<file path="src/rtl/traffic_pkg.sv">
// Shared types and default timing for the traffic controller and crossing heads.
package traffic_pkg;

  // Pedestrian crossing-head state encoding
  typedef enum logic [1:0] {
    PED_IDLE    = 2'd0,
    PED_REQUEST = 2'd1,
    PED_WALK    = 2'd2,
    PED_CLEAR   = 2'd3
  } ped_state_t;

  localparam int unsigned DEF_DEBOUNCE_CYCLES = 4;
  localparam int unsigned DEF_CLEAR_CYCLES    = 12;
  localparam int unsigned DEF_FLASH_DIV       = 2;
  localparam int unsigned DEF_CNT_W           = 4;

  // Active level of the controller's walk grant
  localparam logic WALK_ON = 1'b1;

endpackage

</file>
<file path="src/rtl/btn_debounce.sv">
// Push-button conditioner: 2-flop synchroniser, debounce counter,
// debounced level and a one-cycle press pulse on its rising edge.
module btn_debounce
  import traffic_pkg::*;
#(
  parameter int unsigned DEBOUNCE_CYCLES = DEF_DEBOUNCE_CYCLES
) (
  input  logic clk,
  input  logic rst,
  input  logic btn_raw_i,
  output logic level_o,
  output logic press_o
);

  localparam int unsigned DB_W = (DEBOUNCE_CYCLES > 1) ? $clog2(DEBOUNCE_CYCLES) : 1;

  logic            sync1_q, sync2_q;
  logic            level_q, level_d;
  logic            press_q, press_d;
  logic [DB_W-1:0] cnt_q, cnt_d;

  // Count consecutive samples disagreeing with the debounced level
  always_comb begin
    level_d = level_q;
    press_d = 1'b0;
    cnt_d   = '0;
    if (sync2_q != level_q) begin
      if (cnt_q == DB_W'(DEBOUNCE_CYCLES - 1)) begin
        level_d = sync2_q;
        press_d = sync2_q;
      end else begin
        cnt_d = cnt_q + DB_W'(1);
      end
    end
  end

  // Synchroniser and debounce registers
  always_ff @(posedge clk or posedge rst) begin
    if (rst) begin
      sync1_q <= 1'b0;
      sync2_q <= 1'b0;
      level_q <= 1'b0;
      press_q <= 1'b0;
      cnt_q   <= '0;
    end else begin
      sync1_q <= btn_raw_i;
      sync2_q <= sync1_q;
      level_q <= level_d;
      press_q <= press_d;
      cnt_q   <= cnt_d;
    end
  end

  assign level_o = level_q;
  assign press_o = press_q;

endmodule

</file>
<file path="src/rtl/ped_crossing_request.sv">
// Pedestrian crossing head: holds a debounced request to the controller
// until walk is granted, and drives WAIT / WALK / DON'T-WALK lamps with a
// flashing clearance countdown. Define PED_AUDIO_EN to add the beep output.
module ped_crossing_request
  import traffic_pkg::*;
#(
  parameter int unsigned DEBOUNCE_CYCLES = DEF_DEBOUNCE_CYCLES,
  parameter int unsigned CLEAR_CYCLES    = DEF_CLEAR_CYCLES,
  parameter int unsigned FLASH_DIV       = DEF_FLASH_DIV,
  parameter int unsigned CNT_W           = DEF_CNT_W
) (
  input  logic             clk,
  input  logic             rst,
  input  logic             btn_raw,
  input  logic             walk,
  output logic             pedestrian_button,
  output logic             wait_lamp,
  output logic             walk_lamp,
  output logic             dont_walk_lamp,
`ifdef PED_AUDIO_EN
  output logic             beep,
`endif
  output logic [CNT_W-1:0] countdown
);

  localparam logic [1:0] ST_IDLE    = PED_IDLE;
  localparam logic [1:0] ST_REQUEST = PED_REQUEST;
  localparam logic [1:0] ST_WALK    = PED_WALK;
  localparam logic [1:0] ST_CLEAR   = PED_CLEAR;

  localparam int unsigned FL_W = (FLASH_DIV > 1) ? $clog2(FLASH_DIV) : 1;

  logic             press;
  logic             unused_btn_level;

  logic [1:0]       state_q, state_d;
  logic [CNT_W-1:0] cnt_q, cnt_d;
  logic [FL_W-1:0]  fdiv_q, fdiv_d;
  logic             pend_q, pend_d;
  logic             flash_tick;
  logic             pb_q, pb_d;
  logic             wait_q, wait_d;
  logic             wl_q, wl_d;
  logic             dw_q, dw_d;
`ifdef PED_AUDIO_EN
  logic             beep_q, beep_d;
`endif

  btn_debounce #(
    .DEBOUNCE_CYCLES(DEBOUNCE_CYCLES)
  ) u_btn_debounce (
    .clk      (clk),
    .rst      (rst),
    .btn_raw_i(btn_raw),
    .level_o  (unused_btn_level),
    .press_o  (press)
  );

  // Next-state, countdown, pending and lamp decode
  always_comb begin
    state_d    = state_q;
    cnt_d      = cnt_q;
    fdiv_d     = fdiv_q;
    pend_d     = pend_q;
    flash_tick = 1'b0;

    case (state_q)
      ST_IDLE: begin
        if (walk == WALK_ON)  state_d = ST_WALK;
        else if (press)       state_d = ST_REQUEST;
      end
      ST_REQUEST: begin
        if (walk == WALK_ON)  state_d = ST_WALK;
      end
      ST_WALK: begin
        if (press) pend_d = 1'b1;
        if (walk != WALK_ON) begin
          state_d = ST_CLEAR;
          cnt_d   = CNT_W'(CLEAR_CYCLES - 1);
          fdiv_d  = '0;
        end
      end
      default: begin
        if (walk == WALK_ON) begin
          state_d = ST_WALK;
          cnt_d   = '0;
          pend_d  = pend_q | press;
        end else if (cnt_q == '0) begin
          // A press in the final clearance cycle still counts as a request
          state_d = (pend_q || press) ? ST_REQUEST : ST_IDLE;
          pend_d  = 1'b0;
        end else begin
          cnt_d  = cnt_q - CNT_W'(1);
          pend_d = pend_q | press;
          if (fdiv_q == FL_W'(FLASH_DIV - 1)) begin
            fdiv_d     = '0;
            flash_tick = 1'b1;
          end else begin
            fdiv_d = fdiv_q + FL_W'(1);
          end
        end
      end
    endcase

    pb_d   = (state_d == ST_REQUEST);
    wait_d = (state_d == ST_REQUEST);
    wl_d   = (state_d == ST_WALK);
    dw_d   = 1'b1;
    if (state_d == ST_WALK) begin
      dw_d = 1'b0;
    end else if (state_d == ST_CLEAR && state_q == ST_CLEAR) begin
      dw_d = dw_q ^ flash_tick;
    end

`ifdef PED_AUDIO_EN
    beep_d = 1'b0;
    if (state_d == ST_WALK) begin
      beep_d = ~beep_q;
    end else if (state_d == ST_CLEAR && state_q == ST_CLEAR) begin
      beep_d = 1'b1;
    end
`endif
  end

  // State and registered outputs
  always_ff @(posedge clk or posedge rst) begin
    if (rst) begin
      state_q <= ST_IDLE;
      cnt_q   <= '0;
      fdiv_q  <= '0;
      pend_q  <= 1'b0;
      pb_q    <= 1'b0;
      wait_q  <= 1'b0;
      wl_q    <= 1'b0;
      dw_q    <= 1'b1;
`ifdef PED_AUDIO_EN
      beep_q  <= 1'b0;
`endif
    end else begin
      state_q <= state_d;
      cnt_q   <= cnt_d;
      fdiv_q  <= fdiv_d;
      pend_q  <= pend_d;
      pb_q    <= pb_d;
      wait_q  <= wait_d;
      wl_q    <= wl_d;
      dw_q    <= dw_d;
`ifdef PED_AUDIO_EN
      beep_q  <= beep_d;
`endif
    end
  end

  assign pedestrian_button = pb_q;
  assign wait_lamp         = wait_q;
  assign walk_lamp         = wl_q;
  assign dont_walk_lamp    = dw_q;
  assign countdown         = cnt_q;
`ifdef PED_AUDIO_EN
  assign beep              = beep_q;
`endif

endmodule

</file>
<file path="config.mk">
export PLATFORM = asap7
export DESIGN_NAME = ped_crossing_request
export DESIGN_NICKNAME = d
export VERILOG_FILES = /design/src/rtl/traffic_pkg.sv /design/src/rtl/btn_debounce.sv /design/src/rtl/ped_crossing_request.sv
export SDC_FILE = /design/constraint.sdc
export NUM_CORES = 1
export LEC_CHECK = 0
export BUFFER_PORTS_ARGS = -buffer_cell BUFx3_ASAP7_75t_R
export CAP_MARGIN = 30
export CORE_MARGIN = 1
export CORE_UTILIZATION = 50
export CORNER = WC
export DETAILED_ROUTE_END_ITERATION = 7
export GPL_ROUTABILITY_DRIVEN = 0
export GPL_TIMING_DRIVEN = 0
export PLACE_DENSITY = 0.72
export SLEW_MARGIN = 40
export SYNTH_ARGS = -nofsm -noshare
export SYNTH_HDL_FRONTEND = slang
export SYNTH_SLANG_ARGS = --single-unit
</file>
<file path="constraint.sdc">
# times in ps, capacitances in fF
create_clock -name clk -period 435 [get_ports clk]
set_input_delay 21.75 -clock clk [delete_from_list [all_inputs] [get_ports clk]]
set_output_delay 21.75 -clock clk [all_outputs]
set_load 2 [all_outputs]
</file>
== Word level (Yosys, flattened, before mapping) ==
Cells that the tools add are included.
Storage, ports and cells
  bits in registers: 17
  output and inout port bits: 8
Cells by class
  $add $sub $neg: 3
  eq/ne operators: 12
  multiplexer cells: 31
  bitwise logic cells: 4
  reduce and logical (&&, ||, !) cells: 10
Operator list (count)
  1-bit 2-to-1 mux: 16
  2-bit 2-to-1 mux: 8
  4-bit 2-to-1 mux: 3
  2-bit == test (second input constant): 5
  4-bit case mux with 2 select lines: 1
  2-bit case mux with 3 select lines: 1
  3-bit AND reduction: 2
  2-bit by 1-bit == test with 1-bit output (second input constant): 2
  4-bit zero test: 1
  2-bit by 1-bit inequality test with 1-bit output (second input constant): 2
  1-bit case mux with 2 select lines: 2
  2-bit AND reduction: 2
  4-bit by 1-bit subtractor with 4-bit output (second input constant): 1
  3-bit by 2-bit inequality test with 1-bit output (second input constant): 1
  3-bit OR reduction: 1
  2-bit by 1-bit adder with 2-bit output (second input constant): 1
  2-bit zero test: 1
  2-bit inequality test (second input constant): 1
  1-bit inverter: 2
  2-bit OR reduction: 1
  1-bit adder (second input constant): 1
  1-bit logical AND: 1
  1-bit logical OR: 1
  1-bit inequality test: 1
  2 further kinds: 2

== Logic depth before layout (Yosys ltp) ==
Gate-level depths: netlist of run 1.
  word-level depth: 9
  depth in mapped cells: 5
  gate-level depth less buffers: 3

== Hierarchy ==
Synthesis of run 1 repeated with hierarchy kept, for this count alone.
Second synthesis, totals
  cells, all modules: 84
  area, all modules: 12.364 µm²
By module, submodules not included
  ped_crossing_request: times used 1, cells an instance 64, area an instance 8.777 µm²
  btn_debounce: times used 1, cells an instance 20, area an instance 3.587 µm²

== Least setup slack after synthesis of run 1 ==
No wires, ideal clock.
  path type: register to register
  start: register cnt_q[0], in the netlist countdown[0]
  end: register cnt_q[1], in the netlist countdown[1]
  setup time: 37.8 ps
  data arrival time: 281.0 ps
  data required time: 397.2 ps
  setup slack: 116.1 ps
  cell stages (with the launch flop): 5
  buffers on the path: 1
  period minus slack after synthesis: 318.9 ps
  path through: DFFASRHQNx1 -> AND4x1 -> BUFx6f -> OR4x2 -> NAND3x2
On the way
  cells in the longest elaborated chain, start to end: 4
Ends and longest elaborated chain
  from (decl): RTL line ped_crossing_request.sv:37  | logic [CNT_W-1:0] cnt_q, cnt_d;
  from (signal assigned): RTL line ped_crossing_request.sv:141  | cnt_q <= cnt_d;
  4-bit by 1-bit subtractor with 4-bit output: RTL line ped_crossing_request.sv:93  | cnt_d = cnt_q - CNT_W'(1);
  4-bit 2-to-1 mux: RTL line ped_crossing_request.sv:88  | end else if (cnt_q == '0) begin
  4-bit 2-to-1 mux: RTL line ped_crossing_request.sv:84  | if (walk == WALK_ON) begin
  4-bit case mux with 2 select lines: RTL line ped_crossing_request.sv:67  | case (state_q)
Parallel ways exist; a longest one is shown, timed or not. The select of a mux whose other input is x is not followed.
A chain may end at the register's enable or synchronous reset.

== Final worst setup path of run 1 ==
  start: register cnt_q[3], in the netlist countdown[3]
  end: register cnt_q[1], in the netlist countdown[1]
On the way
  cells in the longest elaborated chain, start to end: 3
Ends and longest elaborated chain (RTL line)
  4-bit zero test: ped_crossing_request.sv:88
  3-bit by 2-bit inequality test with 1-bit output (no source line)
  3-bit AND reduction (no source line)
No other way between the ends.

==> results.sh, run 1 <==
export IMPL_insertion_delay_ps=67
export IMPL_path_cells="AND4x1 -> BUFx6f -> OR4x2 -> NAND3x2"
export IMPL_synth_distinct_cells=25
export IMPL_status="completed"
export IMPL_power_frac_clock_pct=16.9
export IMPL_vias=801
export IMPL_rsz0062_at_grt="false"
export IMPL_core_um2=24.4
export IMPL_end_kind="flip-flop"
export IMPL_combPwrFrac_pct=42.5
export IMPL_rr_startpoint="countdown[3]"
export IMPL_grt_max_degree=18
export IMPL_io_pins=12
export IMPL_area_delta_synth_final_pct=29.1
export IMPL_switchingPower_uw=50.8
export IMPL_finalSetupTns_ps=0
export IMPL_finalSetupViolCount=0
export IMPL_cts_sinks=17
export IMPL_holdWs_ps=20.2
export IMPL_min_path_type="in2async"
export IMPL_dieWidth_um=7.06
export IMPL_vias_per_cell=5.17
export IMPL_ant_nets=0
export IMPL_grt_pass1_vias=845
export IMPL_slew_headroom_pct=65.1
export IMPL_p_per_area_nw_per_um2=8820
export IMPL_period_needed_ps=329
export IMPL_cts_tree="done"
export IMPL_dr_max_layer_used="M5"
export IMPL_grt_overflow=0
export IMPL_start_util_pct=52.5
export IMPL_ys_seq_area_share_pct=50.3
export IMPL_reg2reg_setup_slack_ps=106
export IMPL_ys_ff_latch=17
export IMPL_syn_area_um2=12.8
export IMPL_worst_path_largest_cell_delay_ps=127
export IMPL_drt_first_iter_violations=25
export IMPL_crit_fanout=8
export IMPL_wl_per_cell_um=1.27
export IMPL_wl_m2_um=70
export IMPL_r2r_end="countdown[1]"
export IMPL_cts_made_buffers=3
export IMPL_drt_total_wl_um=197
export IMPL_drt_pass1_iterations=3
export IMPL_io_buffer_count=11
export IMPL_hold_violations=0
export IMPL_die_area_um2=49.9
export IMPL_htreeDepth=1
export IMPL_die_y_um=7.06
export IMPL_period_share_pct=75.7
export IMPL_worstPathRequired_ps=478
export IMPL_drive_gt1_share_pct=37.0
export IMPL_critPathSlowestCell="DFFASRHQNx1"
export IMPL_finalMaxSlewViolations=0
export IMPL_m4_length_um=17
export IMPL_crit_arrival_ps=372
export IMPL_placed_cells=143
export IMPL_rows=18
export IMPL_worstRegToRegCells=4
export IMPL_fin_skew_ps=6.22
export IMPL_grt_pass1_wl_um=364
export IMPL_drv_cap=0
export IMPL_n_antenna_cell=0
export IMPL_p_leak_uw=0.156
export IMPL_p_int_uw=95.1
export IMPL_fin_cells=155
export IMPL_fin_nets=124
export IMPL_worst_pin_slew_ps=112
export IMPL_swShare_pct=34.8
export IMPL_grt_use_total_pct=5.77
export IMPL_root_buffer="BUFx2"
export IMPL_crit_type="reg2reg"
export IMPL_wl_m3_um=102
export IMPL_seq_power_share_pct=40.7
export IMPL_syn_avg_cell_area_um2=0.160
export IMPL_path_clk_slew_ps=48
export IMPL_syn_inst=80
export IMPL_fmax_ghz=3.04
export IMPL_clock_path_buffers=2
export IMPL_yosysWarnings=1
export IMPL_worstSetupStartpointType="flip-flop"
export IMPL_irDropWorstVdd_uv=3750
export IMPL_drc=0
export IMPL_dp_hpwl_um=141
-- per-layer routing --
metal / GRT usage, % / up-vias
M1: - / 319
M2: 11.1 / 438
M3: 12.4 / 37
M4: 2.25 / 7
M5: 2.39 / 0
M6: 0 / 0
M7: 0 / -
-- cell usage in the layout (no fill, tap or decap), drive strengths merged --
| master | count |
|---|---|
| AND2 | 3 |
| AND3 | 4 |
| AND4 | 2 |
| AND5 | 1 |
| AO21 | 7 |
| AO221 | 1 |
| AO32 | 1 |
| AOI21 | 3 |
| AOI22 | 2 |
| BUF | 28 |
| DFFASRHQN | 17 |
| INV | 15 |
| NAND2 | 1 |
| NAND3 | 1 |
| NOR2 | 3 |
| NOR3 | 1 |
| OA21 | 3 |
| OAI21 | 2 |
| OR2 | 2 |
| OR4 | 2 |
| TIEHI | 17 |
| XOR2 | 3 |
-- per-stage QoR --
stage / worst slack (ps) / instance area, um2 / util, % / power, uW
after floorplan: 116 / 13.5 / - / 109
after global placement: 106 / 15.5 / 63.6 / 120
after detailed placement: 107 / 15.5 / 63.7 / 121
after CTS: 106 / 16.5 / 67.8 / 147
after global routing: 92.5 / 16.5 / 67.8 / 152
final: 106 / 16.5 / 67.8 / 146
-- sequential cells by signal, indices dropped and copies added (netlist names) --
signal and cells:
countdown 4, dont_walk_lamp 1, fdiv_q 1, pend_q 1, state_q 2, u_btn_debounce.cnt_q 2
u_btn_debounce.level_o 1, u_btn_debounce.press_o 1, u_btn_debounce.sync1_q 1, u_btn_debounce.sync2_q 1, wait_lamp 1, walk_lamp 1
-- synth_stat cells (all sizes together) --
| cell | count | area (um2) |
|---|---|---|
| AND4 | 2 | 0.204 |
| OAI21 | 2 | 0.233 |
| OA21 | 3 | 0.306 |
| AO221 | 1 | 0.146 |
| BUF | 5 | 0.583 |
| NOR3 | 1 | 0.292 |
| AND2 | 3 | 0.262 |
| DFFASRHQN | 17 | 6.44 |
| NAND3 | 1 | 0.292 |
| AO32 | 1 | 0.117 |
| OR4 | 2 | 0.219 |
| AOI22 | 2 | 0.292 |
| INV | 15 | 0.656 |
| AO21 | 7 | 0.612 |
| NOR2 | 3 | 0.262 |
| NAND2 | 1 | 0.0875 |
| TIEHI | 1 | 0.0437 |
| AND3 | 4 | 0.350 |
| XOR2 | 3 | 0.481 |
| OR2 | 2 | 0.292 |
| AND5 | 1 | 0.292 |
| AOI21 | 3 | 0.350 |
-- area by class of cell --
class,instances,area [um2]
tap,36,1.05
inverter,15,0.671
fill,133,7.86
sequential,17,6.44
clock buffer,4,0.423
buffer,5,0.583
timing repair buffer,19,1.55
tie,17,0.744
multi-input combinational,42,5.09
-- kinds of logic (layout without fill, tap and decap cells) --
| kind of cell | after synthesis | count (layout) | synth area share (%) |
|---|---|---|---|
| compound gates | 19 | 19 | 16.0 |
| xor+xnor | 3 | 3 | 3.75 |
| buf+inv | 20 | 43 | 9.67 |
| flops | 17 | 17 | 50.3 |
| other cells | 1 | 17 | 0.341 |
| simple gates | 20 | 20 | 19.9 |
-- worst max-delay path: cells and delay by family, from the launching register on --
kind / cells / cell delay (ps)
AND/OR/NAND/NOR: 3 / 147
flip-flops: 1 / 127
buffers and inverters: 1 / 32
-- timing repair --
action / 4_1_cts / 5_1_grt
endpoints found under the hold margin: 20 / 0
setup buffers: 0 / 0
hold buffers: 8 / 0
resized for setup: 0 / 0
-- power by group through the flow --
stage | logic [uW] | registers [uW] | clock network [uW]
floorplan | 50.5 | 58.7 | 0
global placement | 60.1 | 60.1 | 0
detailed placement | 60.8 | 60.5 | 0
CTS | 62.3 | 59.5 | 24.9
global route | 65.1 | 60.4 | 26.1
finish | 62.0 | 59.4 | 24.6
-- worst max path at each step --
stage / from / endpoint / slack [ps]
2_1_floorplan: countdown[0] / countdown[1] / 116
3_3_place_gp: countdown[0] / countdown[1] / 106
3_5_place_dp: countdown[3] / countdown[1] / 107
4_1_cts: countdown[0] / countdown[1] / 106
5_1_grt: state_q[0] / fdiv_q / 93
6_report: countdown[3] / countdown[1] / 106
Note: power is estimated with default switching activity, not from simulation.
==> run 2, diff against run 1 <==
- clock period: 435 -> 325 ps (I/O delays scaled with it)
==> run 2 against run 1 <==
Effect of this change:
- worst hold slack lost 4.4 ps
- setup slack lost 99 ps
- via count grew 7.5%
- combinational power grew 55%
- die area is the same
- count of clock-buffer cells in the layout is the same
==> results.sh, run 2 (same netlist as run 1, synthesis figures left out) <==
export IMPL_layout_common_cells="18 x BUFx2, 17 x DFFASRHQNx1, 17 x TIEHIx1"
export IMPL_die_y_um=7.06
export IMPL_drt_pass1_iterations=2
export IMPL_ant_nets=0
export IMPL_drt_first_iter_violations=26
export IMPL_grt_pass1_wl_um=371
export IMPL_final_common_cell="BUFx2"
export IMPL_drive_gt1_share_pct=40.8
export IMPL_vias=861
export IMPL_period_needed_ps=319
export IMPL_irDropWorstVdd_uv=4850
export IMPL_io_buffer_count=11
export IMPL_worst_path_largest_cell_delay_ps=119
export IMPL_path_cells="AND4x1 -> BUFx6f -> OR4x2 -> NAND3x2"
export IMPL_finalSetupViolCount=0
export IMPL_power_frac_clock_pct=16.0
export IMPL_die_area_um2=49.9
export IMPL_path_clk_slew_ps=47
export IMPL_holdWs_ps=15.8
export IMPL_cts_made_buffers=3
export IMPL_combPwrFrac_pct=46.8
export IMPL_swShare_pct=34.5
export IMPL_finalMaxSlewViolations=0
export IMPL_p_leak_uw=0.163
export IMPL_clock_path_buffers=2
export IMPL_rows=18
export IMPL_slew_headroom_pct=65.8
export IMPL_n_fill_cell=128
export IMPL_period_share_pct=98.0
export IMPL_io_pins=12
export IMPL_switchingPower_uw=70.9
export IMPL_worstPathRequired_ps=369
export IMPL_final_cell_area_um2=17.0
export IMPL_p_per_area_nw_per_um2=12100
export IMPL_start_util_pct=52.5
export IMPL_fmax_ghz=3.14
export IMPL_area_delta_synth_final_pct=32.8
export IMPL_cpLargestDelayFamily="simple AND/OR/NAND/NOR gates"
export IMPL_min_path_type="in2async"
export IMPL_cts_tree="done"
export IMPL_m4_length_um=17
export IMPL_vias_per_cell=5.35
export IMPL_grt_max_degree=18
export IMPL_core_um2=24.4
export IMPL_drt_total_wl_um=207
export IMPL_crit_fanout=8
export IMPL_root_buffer="BUFx2"
export IMPL_hold_violations=0
export IMPL_grt_use_total_pct=5.85
export IMPL_fin_nets=130
export IMPL_p_int_uw=135
export IMPL_n_antenna_cell=0
export IMPL_cts_sinks=17
export IMPL_wl_m3_um=110
export IMPL_status="completed"
export IMPL_grt_overflow=0
export IMPL_wl_per_cell_um=1.29
export IMPL_dpl_cell_area_um2=15.5
export IMPL_end_kind="flip-flop"
export IMPL_crit_type="reg2reg"
export IMPL_fin_skew_ps=5.24
export IMPL_htreeDepth=1
export IMPL_grt_pass1_vias=859
export IMPL_largest_reg_flops=4
export IMPL_drc=0
export IMPL_dieWidth_um=7.06
export IMPL_worst_pin_slew_ps=110
export IMPL_dp_hpwl_um=141
export IMPL_rsz0062_at_grt="false"
export IMPL_wl_m2_um=72
export IMPL_insertion_delay_ps=66
export IMPL_worstSetupStartpointType="flip-flop"
export IMPL_crit_buf_inv=1
export IMPL_crit_arrival_ps=363
export IMPL_critPathSlowestCell="DFFASRHQNx1"
export IMPL_seq_power_share_pct=37.1
export IMPL_drv_cap=0
[run 2: cell types whose count changed in the layout (fill, tap and decap cells not counted)]
cell,before,now
BUFx2,13,18
INVx2,1,2
INVx1,14,13
BUFx3,11,12
[run 2: layout make-up]
type / count / area (um2) / share of cell area [%]
buffer: 5 / 0.583 / 3.43
multi-input combinational: 42 / 5.09 / 29.9
sequential: 17 / 6.44 / 37.9
timing repair buffer: 25 / 2.00 / 11.7
tie: 17 / 0.744 / 4.37
inverter: 15 / 0.685 / 4.03
clock buffer: 4 / 0.423 / 2.48
tap: 36 / 1.05 / 6.17
[run 2: timing repair]
item,in CTS,in global routing
setup buffers,3,3
hold endpoints to repair,20,0
hold buffers,8,0
setup endpoints to repair,2,1
gates resized for setup,1,0
pin swaps,0,1
[run 2: per-layer routing]
| layer | global-route usage, % | part of all wire [%] | vias to the layer above |
|---|---|---|---|
| M7 | 0 | 0 | - |
| M6 | 0 | 0 | 0 |
| M5 | 2.39 | 2.9 | 0 |
| M4 | 2.25 | 8.2 | 7 |
| M3 | 12.8 | 53 | 48 |
| M2 | 11.2 | 35 | 475 |
| M1 | - | - | 331 |
[run 2: per-stage QoR]
| step | std cells | setup TNS, ps | worst slack (ps) | power, uW | utilization, % |
|---|---|---|---|---|---|
| after global routing | 161 | 0 | 0.853 | 213 | 69.7 |
| after detailed placement | 143 | -3.44 | -3.44 | 162 | 63.7 |
| final | 161 | 0 | 6.39 | 206 | 69.7 |
| after floorplan | 96 | 0 | 6.12 | 146 | - |
| after global placement | 143 | -3.91 | -3.91 | 161 | 63.6 |
| after CTS | 158 | -0.846 | -0.846 | 201 | 68.8 |
[run 2: power by group through the flow]
stage | registers [uW] | logic, uW | clock network, uW
3_5_place_dp | 81.0 | 81.3 | 0
6_report | 76.3 | 96.3 | 33.0
4_1_cts | 76.9 | 91.1 | 33.3
5_1_grt | 77.4 | 101 | 35.0
3_3_place_gp | 80.4 | 80.5 | 0
2_1_floorplan | 78.5 | 67.6 | 0
[run 2: worst paths after layout]
check | slack, ps | end | cells after the start | from
min in group clk | 19 | u_btn_debounce.sync1_q | 4 | btn_raw
worst min-delay path | 16 | u_btn_debounce.sync1_q | 4 | rst
worst max register to register | 6 | countdown[1] | 4 | countdown[1]
worst max-delay path | 6 | countdown[1] | 4 | countdown[1]
max in group asynchronous | 242 | dont_walk_lamp | 4 | rst
worst min register to register | 68 | u_btn_debounce.sync2_q | 1 | u_btn_debounce.sync1_q
[run 2: worst reg2reg max path, stage delays in order, from the launching register on]
cell and delay (ps):
DFFASRHQNx1 119, AND4x1 44, BUFx6f 32, OR4x2 80, NAND3x2 21
